`config.mk`:
```
export PLATFORM = ihp-sg13g2
export DESIGN_NAME = carfield_domain_seq
export DESIGN_NICKNAME = d
export VERILOG_FILES = /design/src/rtl/carfield_domain_seq_pkg.sv /design/src/rtl/carfield_domain_seq_fsm.sv /design/src/rtl/carfield_domain_seq.sv
export SDC_FILE = /design/constraint.sdc
export NUM_CORES = 1
export LEC_CHECK = 0
export ABC_CLOCK_PERIOD_IN_PS = 2600
export BUFFER_PORTS_ARGS = -buffer_cell sg13g2_buf_2
export CORE_MARGIN = 20
export CORE_UTILIZATION = 40
export DETAILED_ROUTE_END_ITERATION = 16
export GPL_ROUTABILITY_DRIVEN = 0
export GPL_TIMING_DRIVEN = 0
export PLACE_DENSITY = 0.6
export SETUP_SLACK_MARGIN = 0.02
export SYNTH_ARGS = -nofsm -noshare
export SYNTH_HDL_FRONTEND = slang
export SYNTH_SLANG_ARGS = --single-unit
```
`constraint.sdc`:
```
create_clock -name clk_i -period 2.6 [get_ports clk_i]
set_input_delay 0.39 -clock clk_i [delete_from_list [all_inputs] [get_ports clk_i]]
set_output_delay 0.39 -clock clk_i [all_outputs]
set_load 0.03 [all_outputs]
```
`src/rtl/carfield_domain_seq_pkg.sv`:
```
// Shared types and defaults for the Carfield clock-domain sequencer.
package carfield_domain_seq_pkg;

   typedef enum logic [2:0] {
      OFF       = 3'd0,
      WAIT_LOCK = 3'd1,
      CLK_ON    = 3'd2,
      RUN       = 3'd3,
      DRAIN     = 3'd4,
      ERR       = 3'd5
   } domain_state_e;

   localparam int unsigned DefaultLockTimeout   = 1024;
   localparam int unsigned DefaultRstHoldCycles = 4;

   // Domain index d of the en_i/clk_en_o/... vectors.
   typedef enum int unsigned {
      HostDomainClkIdx   = 0,
      PeriphDomainClkIdx = 1,
      AltDomainClkIdx    = 2
   } domain_idx_e;

   function automatic int unsigned max_u(input int unsigned a, input int unsigned b);
      return (a > b) ? a : b;
   endfunction

endpackage

```
`src/rtl/carfield_domain_seq_fsm.sv`:
```
// Single-domain power sequencer: lock wait, clock-on with reset held, run,
// and reset-before-gate drain. Outputs are decoded from the state register.
module carfield_domain_fsm
   import carfield_domain_seq_pkg::*;
#(
   parameter int unsigned LockTimeout   = DefaultLockTimeout,
   parameter int unsigned RstHoldCycles = DefaultRstHoldCycles
) (
   input  logic clk_i,
   input  logic rst_ni,
   input  logic pll_lock_i,
   input  logic en_i,
   output logic clk_en_o,
   output logic rst_no,
   output logic ready_o,
   output logic err_o,
   output logic lock_lost_o,
   output logic busy_o
);

   localparam int unsigned CntWidth = $clog2(max_u(LockTimeout, RstHoldCycles)) + 1;
   localparam logic [CntWidth-1:0] LockLast = CntWidth'(LockTimeout - 1);
   localparam logic [CntWidth-1:0] HoldLast = CntWidth'(RstHoldCycles - 1);
   localparam logic [CntWidth-1:0] CntOne   = CntWidth'(1);

   domain_state_e       state_q, state_d;
   logic [CntWidth-1:0] cnt_q, cnt_d;
   logic                lost_q, lost_d;

   // Next-state and counter logic; lock loss beats enable drop beats counter expiry.
   always_comb begin
      state_d = state_q;
      cnt_d   = cnt_q;
      lost_d  = 1'b0;
      unique case (state_q)
         OFF: begin
            if (en_i) begin
               state_d = WAIT_LOCK;
               cnt_d   = '0;
            end
         end
         WAIT_LOCK: begin
            if (!en_i) begin
               state_d = OFF;
               cnt_d   = '0;
            end else if (pll_lock_i) begin
               state_d = CLK_ON;
               cnt_d   = '0;
            end else if (cnt_q == LockLast) begin
               state_d = ERR;
            end else begin
               cnt_d = cnt_q + CntOne;
            end
         end
         CLK_ON: begin
            if (!pll_lock_i) begin
               state_d = WAIT_LOCK;
               cnt_d   = '0;
               lost_d  = 1'b1;
            end else if (!en_i) begin
               state_d = DRAIN;
               cnt_d   = '0;
            end else if (cnt_q == HoldLast) begin
               state_d = RUN;
               cnt_d   = '0;
            end else begin
               cnt_d = cnt_q + CntOne;
            end
         end
         RUN: begin
            if (!pll_lock_i) begin
               state_d = en_i ? WAIT_LOCK : OFF;
               cnt_d   = '0;
               lost_d  = 1'b1;
            end else if (!en_i) begin
               state_d = DRAIN;
               cnt_d   = '0;
            end
         end
         DRAIN: begin
            // A re-asserted enable is ignored here; the domain restarts from OFF.
            if (!pll_lock_i) begin
               state_d = OFF;
               cnt_d   = '0;
               lost_d  = 1'b1;
            end else if (cnt_q == HoldLast) begin
               state_d = OFF;
               cnt_d   = '0;
            end else begin
               cnt_d = cnt_q + CntOne;
            end
         end
         ERR: begin
            // Only withdrawing the enable clears a timeout; lock return does not.
            if (!en_i) begin
               state_d = OFF;
               cnt_d   = '0;
            end
         end
         default: begin
            state_d = OFF;
            cnt_d   = '0;
         end
      endcase
   end

   // State, counter and lock-lost pulse registers with synchronous active-low reset.
   always_ff @(posedge clk_i) begin
      if (!rst_ni) begin
         state_q <= OFF;
         cnt_q   <= '0;
         lost_q  <= 1'b0;
      end else begin
         state_q <= state_d;
         cnt_q   <= cnt_d;
         lost_q  <= lost_d;
      end
   end

   assign clk_en_o    = (state_q == CLK_ON) || (state_q == RUN) || (state_q == DRAIN);
   assign rst_no      = (state_q == RUN);
   assign ready_o     = (state_q == RUN);
   assign err_o       = (state_q == ERR);
   assign lock_lost_o = lost_q;
   assign busy_o      = (state_q == WAIT_LOCK) || (state_q == CLK_ON) || (state_q == DRAIN);

endmodule

```
`src/rtl/carfield_domain_seq.sv`:
```
// Clock-enable / reset sequencer for NumDomains independent Carfield domains
// sharing one PLL lock.
module carfield_domain_seq
   import carfield_domain_seq_pkg::*;
#(
   parameter int unsigned NumDomains    = 3,
   parameter int unsigned LockTimeout   = DefaultLockTimeout,
   parameter int unsigned RstHoldCycles = DefaultRstHoldCycles
) (
   input  logic                  clk_i,
   input  logic                  rst_ni,
   input  logic                  pll_lock_i,
   input  logic [NumDomains-1:0] en_i,
   output logic [NumDomains-1:0] clk_en_o,
   output logic [NumDomains-1:0] rst_no,
   output logic [NumDomains-1:0] ready_o,
   output logic [NumDomains-1:0] err_o,
   output logic [NumDomains-1:0] lock_lost_o,
   output logic                  busy_o
);

   logic [NumDomains-1:0] busy;

   for (genvar d = 0; d < NumDomains; d++) begin : g_domain
      carfield_domain_fsm #(
         .LockTimeout   (LockTimeout),
         .RstHoldCycles (RstHoldCycles)
      ) i_fsm (
         .clk_i       (clk_i),
         .rst_ni      (rst_ni),
         .pll_lock_i  (pll_lock_i),
         .en_i        (en_i[d]),
         .clk_en_o    (clk_en_o[d]),
         .rst_no      (rst_no[d]),
         .ready_o     (ready_o[d]),
         .err_o       (err_o[d]),
         .lock_lost_o (lock_lost_o[d]),
         .busy_o      (busy[d])
      );

      // A domain must never leave reset without its clock running.
      a_rst_needs_clk : assert property (@(posedge clk_i) disable iff (!rst_ni)
                                         rst_no[d] |-> clk_en_o[d]);
   end

   assign busy_o = |busy;

endmodule

```
`ihp-sg13g2_excerpts/config.mk`:
```
# Some lines of ihp-sg13g2/config.mk
# The design's config.mk overrides what is set with ?=.
export DONT_USE_CELLS += \
sg13g2_lgcp_1 \
sg13g2_sighold \
sg13g2_slgcp_1 \
sg13g2_dfrbp_2
export CORE_MARGIN ?= 17.5
export PLACE_DENSITY ?= 0.65
export MIN_ROUTING_LAYER    ?= Metal2
export MAX_ROUTING_LAYER    ?= Metal5
```
`ihp-sg13g2_excerpts/tech.lef`:
```
# Some lines of ihp-sg13g2/lef/sg13g2_tech.lef
LAYER Metal1
  TYPE ROUTING ;
  DIRECTION HORIZONTAL ;
  PITCH 0.42 ;
  WIDTH 0.16 ;
END Metal1
LAYER Metal2
  TYPE ROUTING ;
  DIRECTION VERTICAL ;
  PITCH 0.48 ;
  WIDTH 0.20 ;
END Metal2
LAYER Metal3
  TYPE ROUTING ;
  DIRECTION HORIZONTAL ;
  PITCH 0.42 ;
  WIDTH 0.20 ;
END Metal3
LAYER Metal4
  TYPE ROUTING ;
  DIRECTION VERTICAL ;
  PITCH 0.48 ;
  WIDTH 0.20 ;
END Metal4
LAYER Metal5
  TYPE ROUTING ;
  DIRECTION HORIZONTAL ;
  PITCH 0.42 ;
  WIDTH 0.20 ;
END Metal5
# Some lines of ihp-sg13g2/lef/sg13g2_stdcell.lef
SITE CoreSite
  CLASS CORE ;
  SIZE 0.48 BY 3.78 ;
END CoreSite
```
`ihp-sg13g2_excerpts/setRC.tcl`:
```
# Some lines of ihp-sg13g2/setRC.tcl
# kohm/um and pF/um, for estimates until the routed wires are extracted.
set_layer_rc -layer Metal2 -resistance 2.53519E-03 -capacitance 1.69121E-04
set_layer_rc -layer Metal3 -resistance 1.54329E-03 -capacitance 1.82832E-04
set_layer_rc -layer Metal4 -resistance 6.31424E-04 -capacitance 1.66454E-04
set_layer_rc -layer Metal5 -resistance 6.84051E-04 -capacitance 8.57431E-05
set_wire_rc -signal -resistance 2.07259E-03 -capacitance 1.73072E-04
set_wire_rc -clock -resistance 2.48603E-03 -capacitance 1.44812E-04
```
`ihp-sg13g2_excerpts/cells.lib`:
```
/* Parts of the Liberty data used for synthesis and timing (excerpt, values as in the source).
   Cells: for some kinds of gate, the type with the most instances after synthesis (run 1). It also
   covers part of the worst setup path after layout (run 1). Delay tables are given for some arcs of
   that path. Further tables are examples, with their first few index points only. Other cells,
   attributes and tables are omitted. */
/* ihp-sg13g2/lib/sg13g2_stdcell_typ_1p20V_25C.lib */
library (sg13g2_stdcell_typ_1p20V_25C) {
  delay_model : table_lookup;
  capacitive_load_unit (1,pf);
  leakage_power_unit : "1pW";
  time_unit : "1ns";
  voltage_unit : "1V";
  nom_temperature : 25;
  nom_voltage : 1.2;
  operating_conditions (sg13g2_stdcell_typ_1p20V_25C) {
    process : 1;
    temperature : 25;
    voltage : 1.2;
  }
  lu_table_template (TIMING_DELAY_7x7ds1) {
    variable_1 : input_net_transition;
    variable_2 : total_output_net_capacitance;
  }
  power_lut_template (passive_POWER_7x1ds1) {
    variable_1 : input_transition_time;
  }
  cell (sg13g2_a21oi_1) {
    area : 9.072;
    cell_leakage_power : 114.477;
    pin (Y) {
      direction : "output";
      function : "!((A1*A2)+B1)";
    }
    pin (A1) {
      direction : "input";
      capacitance : 0.00301392;
      rise_capacitance : 0.00298592;
      fall_capacitance : 0.00304192;
    }
    pin (A2) {
      direction : "input";
      capacitance : 0.00304949;
      rise_capacitance : 0.00309582;
      fall_capacitance : 0.00300316;
    }
    pin (B1) {
      direction : "input";
      capacitance : 0.00287829;
      rise_capacitance : 0.0029488;
      fall_capacitance : 0.00280779;
    }
  }
  cell (sg13g2_buf_2) {
    area : 9.072;
    pin (X) {
      direction : "output";
      function : "A";
      timing () {
        related_pin : "A";
        timing_sense : positive_unate;
        timing_type : combinational;
        cell_rise (TIMING_DELAY_7x7ds1) {
          index_1 ("0.0186, 0.0966, 0.174, 0.3294, 0.6408, 1.263, 2.5074");
          index_2 ("0.001, 0.0468, 0.078, 0.1296, 0.216, 0.36, 0.6");
          values ( \
            "0.0560683, 0.126202, 0.169967, 0.241918, 0.362315, 0.562233, 0.895548", \
            "0.0935084, 0.164723, 0.20844, 0.280341, 0.400506, 0.601202, 0.934418", \
            "0.117733, 0.190429, 0.234213, 0.306203, 0.42641, 0.626761, 0.960431", \
            "0.152792, 0.229717, 0.272788, 0.344359, 0.46425, 0.664215, 0.997503", \
            "0.200937, 0.287749, 0.330368, 0.401223, 0.520785, 0.719891, 1.05289", \
            "0.26609, 0.368462, 0.411913, 0.48229, 0.601108, 0.800279, 1.13212", \
            "0.354724, 0.48041, 0.528316, 0.600564, 0.719995, 0.917843, 1.24889" \
          );
        }
      }
    }
    pin (A) {
      direction : "input";
      capacitance : 0.00261926;
      rise_capacitance : 0.002663;
      fall_capacitance : 0.00257552;
    }
  }
  cell (sg13g2_dfrbpq_1) {
    area : 48.9888;
    cell_leakage_power : 510.516;
    pin (Q) {
      direction : "output";
      function : "IQ";
      timing () {
        related_pin : "CLK";
        timing_sense : non_unate;
        timing_type : rising_edge;
        cell_rise (TIMING_DELAY_7x7ds1) {
          index_1 ("0.0186, 0.0966, 0.174, 0.3294, 0.6408, 1.263, 2.5074");
          index_2 ("0.001, 0.0234, 0.039, 0.0648, 0.108, 0.18, 0.3");
          values ( \
            "0.156312, 0.221556, 0.264872, 0.336742, 0.456284, 0.655461, 0.98727", \
            "0.193883, 0.259702, 0.303134, 0.374646, 0.494267, 0.693571, 1.02603", \
            "0.219552, 0.28525, 0.328671, 0.400172, 0.519756, 0.718981, 1.05283", \
            "0.258003, 0.323679, 0.367198, 0.438686, 0.558207, 0.75734, 1.0894", \
            "0.313349, 0.378983, 0.422406, 0.494019, 0.613563, 0.812697, 1.14462", \
            "0.389671, 0.455303, 0.498808, 0.570266, 0.689911, 0.889149, 1.22102", \
            "0.492522, 0.55849, 0.601935, 0.673454, 0.793027, 0.992345, 1.32417" \
          );
        }
      }
    }
    pin (CLK) {
      direction : "input";
      capacitance : 0.00276968;
      rise_capacitance : 0.00296935;
      fall_capacitance : 0.00253673;
      internal_power () {
        rise_power (passive_POWER_7x1ds1) {
          index_1 ("0.0186, 0.0966, 0.174");
          values ( \
            "0.0110468, 0.0106605, 0.0106869" \
          );
        }
      }
    }
    pin (D) {
      direction : "input";
      capacitance : 0.00141962;
      rise_capacitance : 0.00140953;
      fall_capacitance : 0.00142972;
    }
    pin (RESET_B) {
      direction : "input";
      capacitance : 0.00508666;
      rise_capacitance : 0.00509659;
      fall_capacitance : 0.00507838;
    }
    ff (IQ,IQN) {
      clear : "RESET_B'";
      clocked_on : "CLK";
      next_state : "D";
    }
  }
  cell (sg13g2_nand2_1) {
    area : 7.2576;
    cell_leakage_power : 81.2456;
    pin (Y) {
      direction : "output";
      function : "!(A*B)";
    }
    pin (A) {
      direction : "input";
      capacitance : 0.00288593;
      rise_capacitance : 0.00292764;
      fall_capacitance : 0.00284422;
    }
    pin (B) {
      direction : "input";
      capacitance : 0.00297812;
      rise_capacitance : 0.00309603;
      fall_capacitance : 0.0028602;
    }
  }
  cell (sg13g2_o21ai_1) {
    area : 9.072;
    cell_leakage_power : 126.64;
    pin (Y) {
      direction : "output";
      function : "!((A1+A2)*B1)";
    }
    pin (A1) {
      direction : "input";
      capacitance : 0.00337155;
      rise_capacitance : 0.00346418;
      fall_capacitance : 0.00327892;
    }
    pin (A2) {
      direction : "input";
      capacitance : 0.0033406;
      rise_capacitance : 0.00352754;
      fall_capacitance : 0.00315366;
    }
    pin (B1) {
      direction : "input";
      capacitance : 0.00320963;
      rise_capacitance : 0.00329962;
      fall_capacitance : 0.00311964;
    }
  }
}
```
# The excerpt's cells in the synthesized netlist (run 1)
[synth_cells_by_type]
columns = ["cell", "n", "area_um2"]
rows = [
  ["o21ai_1", 46, 417.3],
  ["dfrbpq_1", 45, 2204.5],
  ["nand2_1", 42, 304.8],
  ["a21oi_1", 41, 372.0],
  ["buf_2", 13, 117.9],
  ["other types (31)", 273, 2752.1],
  ["total", 460, 6168.6],
]

# Slew, load and delay along the final worst setup path (run 1)
# Loads are pin plus wire capacitance. Wire resistance can move a delay away from a plain table lookup.
[layout_path_start]
path_kind = "reg-to-output"
launch_clk_at_ns = 0.2391
[layout_path_arcs]
columns = ["cell", "arc", "edge_in_out", "wire_delay_in_ns", "input_slew_ns", "output_load_pF", "cell_delay_ns"]
rows = [
  ["dfrbpq_1", "CLK->Q", "rise->rise", 0.0000, 0.0552, 0.0035, 0.1814],
  ["buf_2", "A->X", "rise->rise", 0.0000, 0.0262, 0.0187, 0.0867],
  ["buf_1", "A->X", "rise->rise", 0.0002, 0.0481, 0.0298, 0.1459],
  ["buf_1", "A->X", "rise->rise", 0.0002, 0.1273, 0.0174, 0.1400],
  ["buf_1", "A->X", "rise->rise", 0.0000, 0.0801, 0.0374, 0.1808],
  ["nor2_1", "B->Y", "rise->fall", 0.0008, 0.1576, 0.0076, 0.0802],
  ["nand2_1", "B->Y", "fall->rise", 0.0000, 0.0600, 0.0122, 0.0768],
  ["o21ai_1", "B1->Y", "rise->fall", 0.0001, 0.0776, 0.0037, 0.0592],
  ["or4_1", "D->X", "fall->fall", 0.0000, 0.0571, 0.0055, 0.1709],
  ["buf_2", "A->X", "fall->fall", 0.0001, 0.0486, 0.0365, 0.1226],
]
[layout_path_end]
t_arrival_ns = 1.4856
required_ns = 2.2100
slack_ns = 0.7244

==> impl_results.md, run 1 <==
- Run status: complete, no violations
- TritonCTS clock tree: done
- CP Cell Sequence: buf_2, buf_1, buf_1, buf_1, nor2_1, nand2_1, o21ai_1, or4_1, buf_2
- Nets: 557
- Core ar.: ~15000 sq um
- Placed cell areas: between 6000 and 7000 sq um
- Max Slew Vio Count: 0
- Total Routing Usage GR: about 6.4%
- Flop-to-flop setup slack: approximately 0.96 ns
- Setup CP Type: flip-flop to output pin
- Power Dens Cells: 208 nW/um^2
- Largest net degree at the start of global routing: 9
- Post-cts repair resize count: 0
- # DRC: 0
- Area used by multi-input combinational logic: approximately 3300 sq um
- Routed Antenna Nets: 0
- Min-delay src: g_domain[0].i_fsm.cnt_q[7]
- FP Rows: 32
- Peak VDD IR: 7110 uV
- Grt Metal4 use: 0%
- CP max-delay cell: dfrbpq_1
- Top_reg_cell synth: dfrbpq_1
- Die area: 27000 sq um
- WL per Instance: 22.4 microns
- Worst slew pin tran: ~0.30 ns
- Register area share after synthesis: 35.7%
- CTS root buf: buf_4
- Post-CTS Repair Setup Buffers: 0
- H-tree depth: 3
- Post-route cell area: 6930 sq um
- Synthesized area per cell: 13.4 sq um
- Routed Wire Length: 12400 microns
- TAP cells: 0
- Antenna Cells: 0
- Initial antenna violation count: 0
- Gr busiest metal: Metal2
- Fraction of synthesized area in multiplexers: 0.882%
- Skew-Pair Late Insertion Delay: 0.24 ns
- Synthesized area: 6170 sq um
- Die W: 164 microns
- Global-route wire length before repair: 19800 microns
- WP data required: 2.21 ns
- Post-synthesis cell count: 460
- Clock slew at reported path FFs: 0.06 ns
- Crit end category: output pin
- Post-DR vias/cell: 5.98
- CTS buffer count: 9
- Type of element launching the critical path: flip-flop
- Share of cells above drive strength 1: 11.1%
- Sink Count: 45
- Drt initial violations: ~210
- Worst r2r src: g_domain[0].i_fsm.state_q[1]
- Min-Delay Path Class: flip-flop to flip-flop
- R2R depth: 11
- Register Area: between 2000 and 2500 sq um
- XOR/XNOR Fraction of Synth Area: 0.471%
- Hold Path Depth: 2
- Period utilisation layout: 72.1%
- Initial core utilization: roughly two fifths
- Pins over their fanout limit: 0
- DP HPWL: 9450 microns
- Pre-antenna DRT Iters: 4
- Worst endpoint data arrival time: around 1.5 ns
- Most used cell, CP: buf_1
- Synthesized flop and latch total: between 40 and 50
- # fillers: slightly below 1000
- Worst clock skew: 0.00857 ns
- Critical Path Fanout Max: 8
- Clock Path Buffers: 2
- Static Leakage: 518 nW
- Setup TNS: 0 ns
- Via Count: 3303
- RSZ-0062 raised after global routing: false
- Final setup violation count: 0
- Simple-gate share of the synthesized area: 34.2%
- Fin crit period: 1.88 ns
- Post-synthesis compound-gate area fraction: 17.9%
- Ports: 22
- Number of global-route vias before repair: between 3000 and 4000
- IO Port Bufs: 17
- Area grow syn2layout: 12.3%
- GRT overflow: 0
- Final Hold Slack: between 0.3 and 0.4 ns
- R2R Path End: g_domain[0].i_fsm.cnt_q[3]
- Post-synth cell types: 36
- Syn. warnings: 1
- Achievable Freq: 533 MHz
- Crit path largest cell delay: 0.18 ns
- Hold EP: g_domain[0].i_fsm.cnt_q[7]
- Slew headroom: 88.1%
- Largest family of logic cells by synthesized area: simple AND/OR/NAND/NOR gates
- Hold buffers post-CTS: 0
- Final Hold Viols: 0
- Max-cap violations: 0
- Metal3 GRT Util: 11.2%
- Metal2 Usage GRT: 14.8%
- Die Y: 164 microns
## layout by cell type, fill, tap and decap left out, drive strengths merged, types with 2 or more instances in the layout
master and n:
mux2 3, or3 2, o21ai 46, a22oi 9, inv 22, nor4 9, nor2 41, a221oi 6
nand2 42, nand3b 14, or2 12, dfrbpq 45, nand4 7, nand3 19, tiehi 45, nor2b 6
a21oi 42, buf 97, nor3 16, a21o 9, and3 12, xnor2 2, or4 8, nand2b 24
and2 13
## where the power goes
group | total (mW) | switching (mW) | internal, mW
Combinational | 0.185 | 0.116 | 0.0691
Clock | 0.305 | 0.173 | 0.131
Sequential | 0.949 | 0.00363 | 0.945
Total | 1.44 | 0.292 | 1.15
## worst max-delay path, delay by kind of cell (launching register included)
family,cells,cell delay (ns)
AOI/OAI and AO/OA,1,0.06
buffers and inverters,5,0.68
and+or+nand+nor,3,0.33
DFF,1,0.18
## state kept, by name (all words and copies together), names as in the netlist
name and count:
g_domain.i_fsm.cnt_q 33, g_domain.i_fsm.state_q 9, g_domain.i_fsm.lock_lost_o 3
## metal layers
layer / vias up / routed length [microns]
Metal1: 1757 / -
Metal2: 1463 / 6010
Metal3: 83 / 6030
Metal4: 0 / 345
Metal5: - / 0
## synthesized netlist by cell type, types with 6 or more instances
master / n / share of area, %
a21o_1: 9 / 1.9
buf_8: 7 / 2.7
nand3_1: 19 / 2.8
nor3_1: 15 / 2.2
dfrbpq_1: 45 / 36
a221oi_1: 6 / 1.4
nor4_1: 8 / 1.4
o21ai_1: 46 / 6.8
buf_2: 13 / 1.9
nand4_1: 7 / 1.2
a21oi_1: 41 / 6.0
a22oi_1: 9 / 1.6
nand3b_1: 14 / 2.9
buf_1: 27 / 3.2
and2_1: 13 / 1.9
or2_1: 12 / 1.8
nand2b_1: 23 / 3.4
or4_1: 6 / 1.4
nand2_1: 42 / 4.9
and3_1: 12 / 2.5
nor2_1: 41 / 4.8
inv_1: 17 / 1.5
## worst max-delay path by stage
| stage | to | start | depth (start not counted) |
|---|---|---|---|
| after floorplan | g_domain[1].i_fsm.cnt_q[4] | pll_lock_i | 8 |
| final | busy_o | g_domain[2].i_fsm.state_q[1] | 9 |
| after global placement | g_domain[1].i_fsm.cnt_q[4] | pll_lock_i | 8 |
| after global routing | busy_o | g_domain[2].i_fsm.state_q[1] | 9 |
| after CTS | busy_o | g_domain[2].i_fsm.state_q[1] | 9 |
| after detailed placement | g_domain[1].i_fsm.cnt_q[4] | pll_lock_i | 9 |
## stage by stage
step	cells	setup slack [ns]	power, mW	utilization (%)
after floorplan	504	1.21	1.10	-
after global routing	552	0.594	1.50	46.2
after global placement	521	0.969	1.14	44.3
after CTS	552	0.714	1.45	46.2
after detailed placement	540	0.740	1.14	45.3
final	552	0.724	1.44	46.2
## area by class of cell
class                      count  share of cell area (%)
clock buffer                   9                    1.89
multi-input combinational    343                    47.6
inverter                      19                    1.55
timing repair buffer          36                    4.22
clock inverter                 3                   0.236
sequential                    45                    31.8
tie                           45                    4.71
buffer                        52                    7.96
## kinds of logic after synthesis
group                     count (synthesis)
other                                     1
and+or+nand+nor                         226
DFF                                      45
xor gates and xnor gates                  2
muxes                                     3
AOI/OAI and AO/OA                       112
buffers and inverters                    71
(Power assumes the default switching activity.)
==> run 2, diff against run 1 <==
--- a/config.mk
+++ b/config.mk
@@ -5,7 +5,7 @@
 export SDC_FILE = /design/constraint.sdc
 export NUM_CORES = 1
 export LEC_CHECK = 0
-export ABC_CLOCK_PERIOD_IN_PS = 2600
+export ABC_CLOCK_PERIOD_IN_PS = 1900
 export BUFFER_PORTS_ARGS = -buffer_cell sg13g2_buf_2
 export CORE_MARGIN = 20
 export CORE_UTILIZATION = 40
==> constraint.sdc (replaced) <==
create_clock -name clk_i -period 1.9 [get_ports clk_i]
set_input_delay 0.285 -clock clk_i [delete_from_list [all_inputs] [get_ports clk_i]]
set_output_delay 0.285 -clock clk_i [all_outputs]
set_load 0.03 [all_outputs]
==> run 2 against run 1 <==
Net effect: combinational power up 37%; worst hold slack hardly changed; setup slack worse by 0.57 ns; highest routed layer unchanged; largest power group unchanged; clock skew grew 0.00061 ns; sequential power is 37% higher; largest cell class unchanged.
==> impl_results.md, run 2 (same netlist as run 1, synthesis figures left out) <==
- Run status: complete, no violations (unchanged)
- Placed Cells incl. Taps: 540 (unchanged)
- Hold Path Depth: 2 (unchanged)
- TritonCTS clock tree: done (unchanged)
- Post-DR vias/cell: 5.99 (was 5.98)
- Routed Wire Length: 12400 microns (about the same)
- Min-delay src: g_domain[0].i_fsm.cnt_q[7] (unchanged)
- # fillers: 974 (was 975)
- Largest net degree at the start of global routing: 9 (unchanged)
- Worst clock skew: 0.00919 ns (was 0.00857 ns)
- Pins over their fanout limit: 0 (unchanged)
- CTS buffer count: 9 (unchanged)
- WL per Instance: 22.4 microns (about the same)
- Routed Antenna Nets: 0 (unchanged)
- Core ar.: 15000 sq um (unchanged)
- R2R Path End: g_domain[0].i_fsm.cnt_q[3] (unchanged)
- Most frequent cells in the layout: o21ai_1 (46), buf_1 (45), dfrbpq_1 (45), tiehi (45), nand2_1 (42) (was buf_1 (46), o21ai_1 (46), dfrbpq_1 (45), tiehi (45), nand2_1 (42))
- Static Leakage: 518 nW (about the same)
- GRT overflow: 0 (unchanged)
- Die area: 27000 sq um (unchanged)
- Initial antenna violation count: 0 (unchanged)
- Nets: 557 (unchanged)
- Die W: 164 microns (unchanged)
- Worst r2r src: g_domain[0].i_fsm.state_q[1] (unchanged)
- Ports: 22 (unchanged)
- TAP cells: 0 (unchanged)
- Crit end category: output pin (unchanged)
- Drt initial violations: 200 (was 213)
- Final Hold Viols: 0 (unchanged)
- R2R depth: 11 (unchanged)
- Sink Count: 45 (unchanged)
- Hold buffers post-CTS: 0 (unchanged)
- Max Slew Vio Count: 0 (unchanged)
- Initial core utilization: 41.2% (unchanged)
- Hold EP: g_domain[0].i_fsm.cnt_q[7] (unchanged)
- DP HPWL: 9450 microns (unchanged)
- Metal3 GRT Util: 11.2% (unchanged)
- Commonest non-fill, non-tap cell in the layout: o21ai_1
- Gr busiest metal: Metal2 (unchanged)
- Share of cells above drive strength 1: 11.2% (was 11.1%)
- Clock Path Buffers: 2 (unchanged)
- Grt Metal4 use: 0% (unchanged)
- Area grow syn2layout: 12.3% (about the same)
- Clock slew at reported path FFs: 0.06 ns (about the same)
- Power Dens Cells: 284 nW/um^2 (was 208 nW/um^2)
- # DRC: 0 (unchanged)
- Worst slew pin tran: 0.299 ns (was 0.298 ns)
- Achievable Freq: 573 MHz
- Skew-Pair Late Insertion Delay: 0.24 ns (about the same)
- RSZ-0062 raised after global routing: false (unchanged)
- Slew headroom: 88.1% (about the same)
- Peak VDD IR: 9730 uV (was 7110 uV)
- Pre-antenna DRT Iters: 4 (unchanged)
- IO Port Bufs: 17 (unchanged)
- Antenna Cells: 0 (unchanged)
- Metal2 Usage GRT: 14.8% (unchanged)
- Setup CP Type: flip-flop to output pin (unchanged)
- H-tree depth: 3 (unchanged)
- Global-route wire length before repair: 19800 microns (unchanged)
- Period utilisation layout: 91.8%
- Setup TNS: 0 ns (unchanged)
- Via Count: 3307 (was 3303)
- WP data required: 1.62 ns (was 2.21 ns)
- Fin crit period: 1.74 ns
- Final Non-Filler Cells: 552 (unchanged)
- Largest reg by FF count: g_domain.i_fsm.cnt_q (unchanged)
- Number of global-route vias before repair: 3293 (unchanged)
- Type of element launching the critical path: flip-flop (unchanged)
- Worst endpoint data arrival time: 1.46 ns (was 1.49 ns)
- Die Y: 164 microns (unchanged)
- Total Routing Usage GR: 6.42% (unchanged)
- Min-Delay Path Class: flip-flop to flip-flop (unchanged)
- FP Rows: 32 (unchanged)
- Max-cap violations: 0 (unchanged)
- Largest register FFs: 33 (unchanged)
- Flop-to-flop setup slack: 0.25 ns (was 0.96 ns)
- CTS root buf: buf_4 (unchanged)
- Critical Path Fanout Max: 8 (unchanged)
- Final setup violation count: 0 (unchanged)
[run 2: cell types whose count changed in the layout (fill, tap and decap cells not counted)]
| cell | delta |
|---|---|
| buf_1 | -1 |
| buf_2 | +1 |
[run 2: report_power, final]
group          switching (mW)  internal [mW]
sequential            0.00499           1.29
combinational           0.159         0.0946
clock                   0.236          0.180
total                   0.400           1.57
[run 2: timing repair]
action,4_1_cts,5_1_grt
setup buffers,0,0
setup endpoints to repair,0,1
resized for setup,0,1
endpoints found under the hold margin,0,0
[run 2: cell type report]
class / instances / area (sq um) / share of cell area (%)
Multi-Input combinational cell: 343 / 3300 / 47.6
Sequential cell: 45 / 2200 / 31.8
Buffer: 52 / 552 / 7.96
Tie cell: 45 / 327 / 4.71
Timing Repair Buffer: 36 / 294 / 4.24
Clock buffer: 9 / 131 / 1.89
Inverter: 19 / 107 / 1.54
Clock inverter: 3 / 16.3 / 0.236
[run 2: worst max-delay path by stage]
stage | start | end | slack (ns) | cells past startpoint
CTS | g_domain[2].i_fsm.state_q[1] | busy_o | 0.12 | 9
floorplan | g_domain[1].i_fsm.cnt_q[8] | g_domain[1].i_fsm.cnt_q[4] | 0.59 | 7
global route | g_domain[2].i_fsm.state_q[0] | busy_o | 0.02 | 8
global placement | pll_lock_i | g_domain[1].i_fsm.cnt_q[4] | 0.37 | 8
detailed placement | pll_lock_i | g_domain[1].i_fsm.cnt_q[4] | 0.14 | 9
finish | g_domain[2].i_fsm.state_q[0] | busy_o | 0.16 | 8
[run 2: per-stage QoR]
stage | instance area, sq um | setup slack, ns | total power [mW] | hold WS [ns] | util (%)
4_1_cts | 6930 | 0.119 | 1.98 | 0.307 | 46.2
6_report | 6930 | 0.155 | 1.97 | 0.311 | 46.3
2_1_floorplan | 6490 | 0.593 | 1.50 | 0.275 | -
3_5_place_dp | 6780 | 0.145 | 1.57 | 0.303 | 45.3
5_1_grt | 6930 | 0.0223 | 2.05 | 0.316 | 46.3
3_3_place_gp | 6640 | 0.374 | 1.55 | 0.292 | 44.3
[run 2: routing by layer]
metal | routed length, microns | up-vias
Metal5 | 0 | -
Metal4 | 332 | 0
Metal3 | 5980 | 85
Metal2 | 6070 | 1461
Metal1 | - | 1761
[run 2: critical path, cell delays in order, from the launching register on]
cell and delay [ns]:
dfrbpq_1 0.18, buf_1 0.13, buf_1 0.14, buf_1 0.18, nand2b_1 0.11, a21o_1 0.10
o21ai_1 0.05, or4_1 0.22, buf_2 0.12
==> run 3, diff against run 2 <==
--- a/config.mk
+++ b/config.mk
@@ -12,6 +12,7 @@
 export DETAILED_ROUTE_END_ITERATION = 16
 export GPL_ROUTABILITY_DRIVEN = 0
 export GPL_TIMING_DRIVEN = 0
+export MAX_ROUTING_LAYER = Metal4
 export PLACE_DENSITY = 0.6
 export SETUP_SLACK_MARGIN = 0.02
 export SYNTH_ARGS = -nofsm -noshare
==> run 3 against run 2 <==
Net effect: count of clock-buffer cells in the layout is the same; routed wire length about the same; non-clock buffer count stayed put; largest cell class unchanged; die area stayed put; sequential share of layout area stayed put; highest routed layer unchanged.
==> impl_results.md, run 3 (same netlist as run 1, synthesis figures left out) <==
- Type of element launching the critical path: flip-flop (unchanged)
- Worst slew pin tran: 0.299 ns (about the same)
- Crit end category: output pin (unchanged)
- Pins over their fanout limit: 0 (unchanged)
- Final Hold Viols: 0 (unchanged)
- H-tree depth: 3 (unchanged)
- Worst endpoint data arrival time: 1.47 ns (was 1.46 ns)
- Max Slew Vio Count: 0 (unchanged)
- Total Routing Usage GR: 8.92% (was 6.42%)
- Placed Cells incl. Taps: 540 (unchanged)
- Worst path buffer plus inverter count: 4 (unchanged)
- Post-DR vias/cell: 5.98 (was 5.99)
- Clock power share: 21.0% (was 21.1%)
- Largest net degree at the start of global routing: 9 (unchanged)
- Share of cells above drive strength 1: 11.2% (unchanged)
- Pint: 1.57 mW (about the same)
- Largest reg by FF count: g_domain.i_fsm.cnt_q (unchanged)
- Commonest non-fill, non-tap cell in the layout: o21ai_1 (unchanged)
- Flop-to-flop setup slack: 0.26 ns (was 0.25 ns)
- Comb pwr share: 12.9% (about the same)
- Largest register FFs: 33 (unchanged)
- CP Cell Sequence: buf_1, buf_1, buf_1, nand2b_1, a21o_1, o21ai_1, or4_1, buf_2 (unchanged)
- TAP cells: 0 (unchanged)
- Share of power burned in registers: 66.1% (was 66.0%)
- Pre-antenna DRT Iters: 4 (unchanged)
- Post-route cell area: 6930 sq um (unchanged)
- Max-cap violations: 0 (unchanged)
- Most frequent cells in the layout: o21ai_1 (46), buf_1 (45), dfrbpq_1 (45), tiehi (45), nand2_1 (42) (unchanged)
- Critical Path Fanout Max: 8 (unchanged)
- Crit path largest cell delay: 0.21 ns (was 0.22 ns)
- Routed Wire Length: 12400 microns (about the same)
- Via Count: 3301 (was 3307)
- Post-CTS Repair Setup Buffers: 0 (unchanged)
- Most used cell, CP: buf_1 (unchanged)
- Fin crit period: 1.75 ns (was 1.74 ns)
- Global-route wire length before repair: 19800 microns (about the same)
- R2R depth: 11 (unchanged)
- Achievable Freq: 571 MHz (was 573 MHz)
- RSZ-0062 raised after global routing: false (unchanged)
- Worst r2r src: g_domain[0].i_fsm.state_q[1] (unchanged)
- Initial core utilization: 41.2% (unchanged)
- Area grow syn2layout: 12.3% (unchanged)
- Core ar.: 15000 sq um (unchanged)
- CTS buffer count: 9 (unchanged)
- WP data required: 1.62 ns (about the same)
- Min-Delay Path Class: flip-flop to flip-flop (unchanged)
- Nets: 557 (unchanged)
- Pre-CTS WS: 0.145 ns (unchanged)
- Static Leakage: 518 nW (unchanged)
- Switching share of power: 20.2% (was 20.3%)
- CTS root buf: buf_4 (unchanged)
- Fin worst setup slack: 0.147 ns (was 0.155 ns)
- Detail Route Metal3 WL: 6000 microns (was 5980 microns)
- CP max-delay cell: or4_1 (unchanged)
- Number of global-route vias before repair: 3309 (was 3293)
- TritonCTS clock tree: done (unchanged)
- Routed Antenna Nets: 0 (unchanged)
- Ports: 22 (unchanged)
- Metal4 Wirelength: 250 microns (was 332 microns)
- Placed cell areas: 6780 sq um (unchanged)
- R2R Path End: g_domain[0].i_fsm.cnt_q[3] (unchanged)
- Min-delay src: g_domain[0].i_fsm.cnt_q[7] (unchanged)
- Worst clock skew: 0.00958 ns (was 0.00919 ns)
- Final setup violation count: 0 (unchanged)
- GRT overflow: 0 (unchanged)
- IO Port Bufs: 17 (unchanged)
- Final Non-Filler Cells: 552 (unchanged)
- # fillers: 974 (unchanged)
- Run status: complete, no violations (unchanged)
- Die W: 164 microns (unchanged)
- Sink Count: 45 (unchanged)
- Max layer used: Metal4 (unchanged)
- Die area: 27000 sq um (unchanged)
- Setup CP Type: flip-flop to output pin (unchanged)
- Clock Path Buffers: 2 (unchanged)
- Family with the most delay on the worst path: buffers and inverters (unchanged)
- Antenna Cells: 0 (unchanged)
- Die Y: 164 microns (unchanged)
- Initial antenna violation count: 0 (unchanged)
- Period utilisation layout: 92.3% (was 91.8%)
- WL per Instance: 22.4 microns (about the same)
- Clock slew at reported path FFs: 0.06 ns (about the same)
- P_sw: 0.397 mW (was 0.400 mW)
- Power Dens Cells: 284 nW/um^2 (about the same)
- WL Metal2: 6140 microns (was 6070 microns)
- Hold Path Depth: 2 (unchanged)
- Slew headroom: 88.1% (about the same)
- # DRC: 0 (unchanged)
- Skew-Pair Late Insertion Delay: 0.24 ns (about the same)
- Peak VDD IR: 9700 uV (was 9730 uV)
- Hold EP: g_domain[0].i_fsm.cnt_q[7] (unchanged)
- DP HPWL: 9450 microns (unchanged)
- Final Hold Slack: 0.309 ns (was 0.311 ns)
- FP Rows: 32 (unchanged)
- Setup TNS: 0 ns (unchanged)
- Drt initial violations: 196 (was 200)
run 3: cell counts in the layout (fill, tap and decap cells not counted):
Identical to the previous run, type by type.
run 3: power by group through the flow:
stage	Combinational [mW]	Clock, mW	Sequential, mW
CTS	0.251	0.436	1.30
finish	0.253	0.413	1.30
floorplan	0.185	0	1.32
global route	0.278	0.472	1.30
detailed placement	0.250	0	1.32
global placement	0.238	0	1.32
run 3: final cells by class:
| cell class | instances | area, sq um | share of cell area (%) |
|---|---|---|---|
| Multi-Input combinational cell | 343 | 3300 | 47.6 |
| Sequential cell | 45 | 2200 | 31.8 |
| Buffer | 52 | 552 | 7.96 |
| Tie cell | 45 | 327 | 4.71 |
| Timing Repair Buffer | 36 | 294 | 4.24 |
| Clock buffer | 9 | 131 | 1.89 |
| Inverter | 19 | 107 | 1.54 |
| Clock inverter | 3 | 16.3 | 0.236 |
run 3: stage by stage:
step           util, %  power [mW]
5_1_grt           46.3        2.05
3_5_place_dp      45.3        1.57
6_report          46.3        1.96
3_3_place_gp      44.3        1.55
4_1_cts           46.2        1.98
2_1_floorplan        -        1.50
run 3: timing repair:
item                                    4_1_cts  5_1_grt
hold buffers                                  0        0
endpoints found under the setup margin        0        1
resized for setup                             0        1
hold endpoints to repair                      0        0
run 3: worst min-delay path, stage by stage, from the launching register on:
cell      delay (ns)
dfrbpq_1        0.19
inv_1           0.03
a21oi_1         0.05
run 3: worst max-delay path by stage:
| stage | depth (start not counted) | startpoint | endpoint |
|---|---|---|---|
| after detailed placement | 9 | pll_lock_i | g_domain[1].i_fsm.cnt_q[4] |
| after CTS | 9 | g_domain[2].i_fsm.state_q[1] | busy_o |
| final | 8 | g_domain[2].i_fsm.state_q[0] | busy_o |
| after global placement | 8 | pll_lock_i | g_domain[1].i_fsm.cnt_q[4] |
| after global routing | 8 | g_domain[2].i_fsm.state_q[0] | busy_o |
| after floorplan | 7 | g_domain[1].i_fsm.cnt_q[8] | g_domain[1].i_fsm.cnt_q[4] |
run 3: metal layers:
metal	vias up	GRT usage (%)
Metal5	-	-
Metal4	0	0
Metal3	64	11.2
Metal2	1481	14.9
Metal1	1756	-
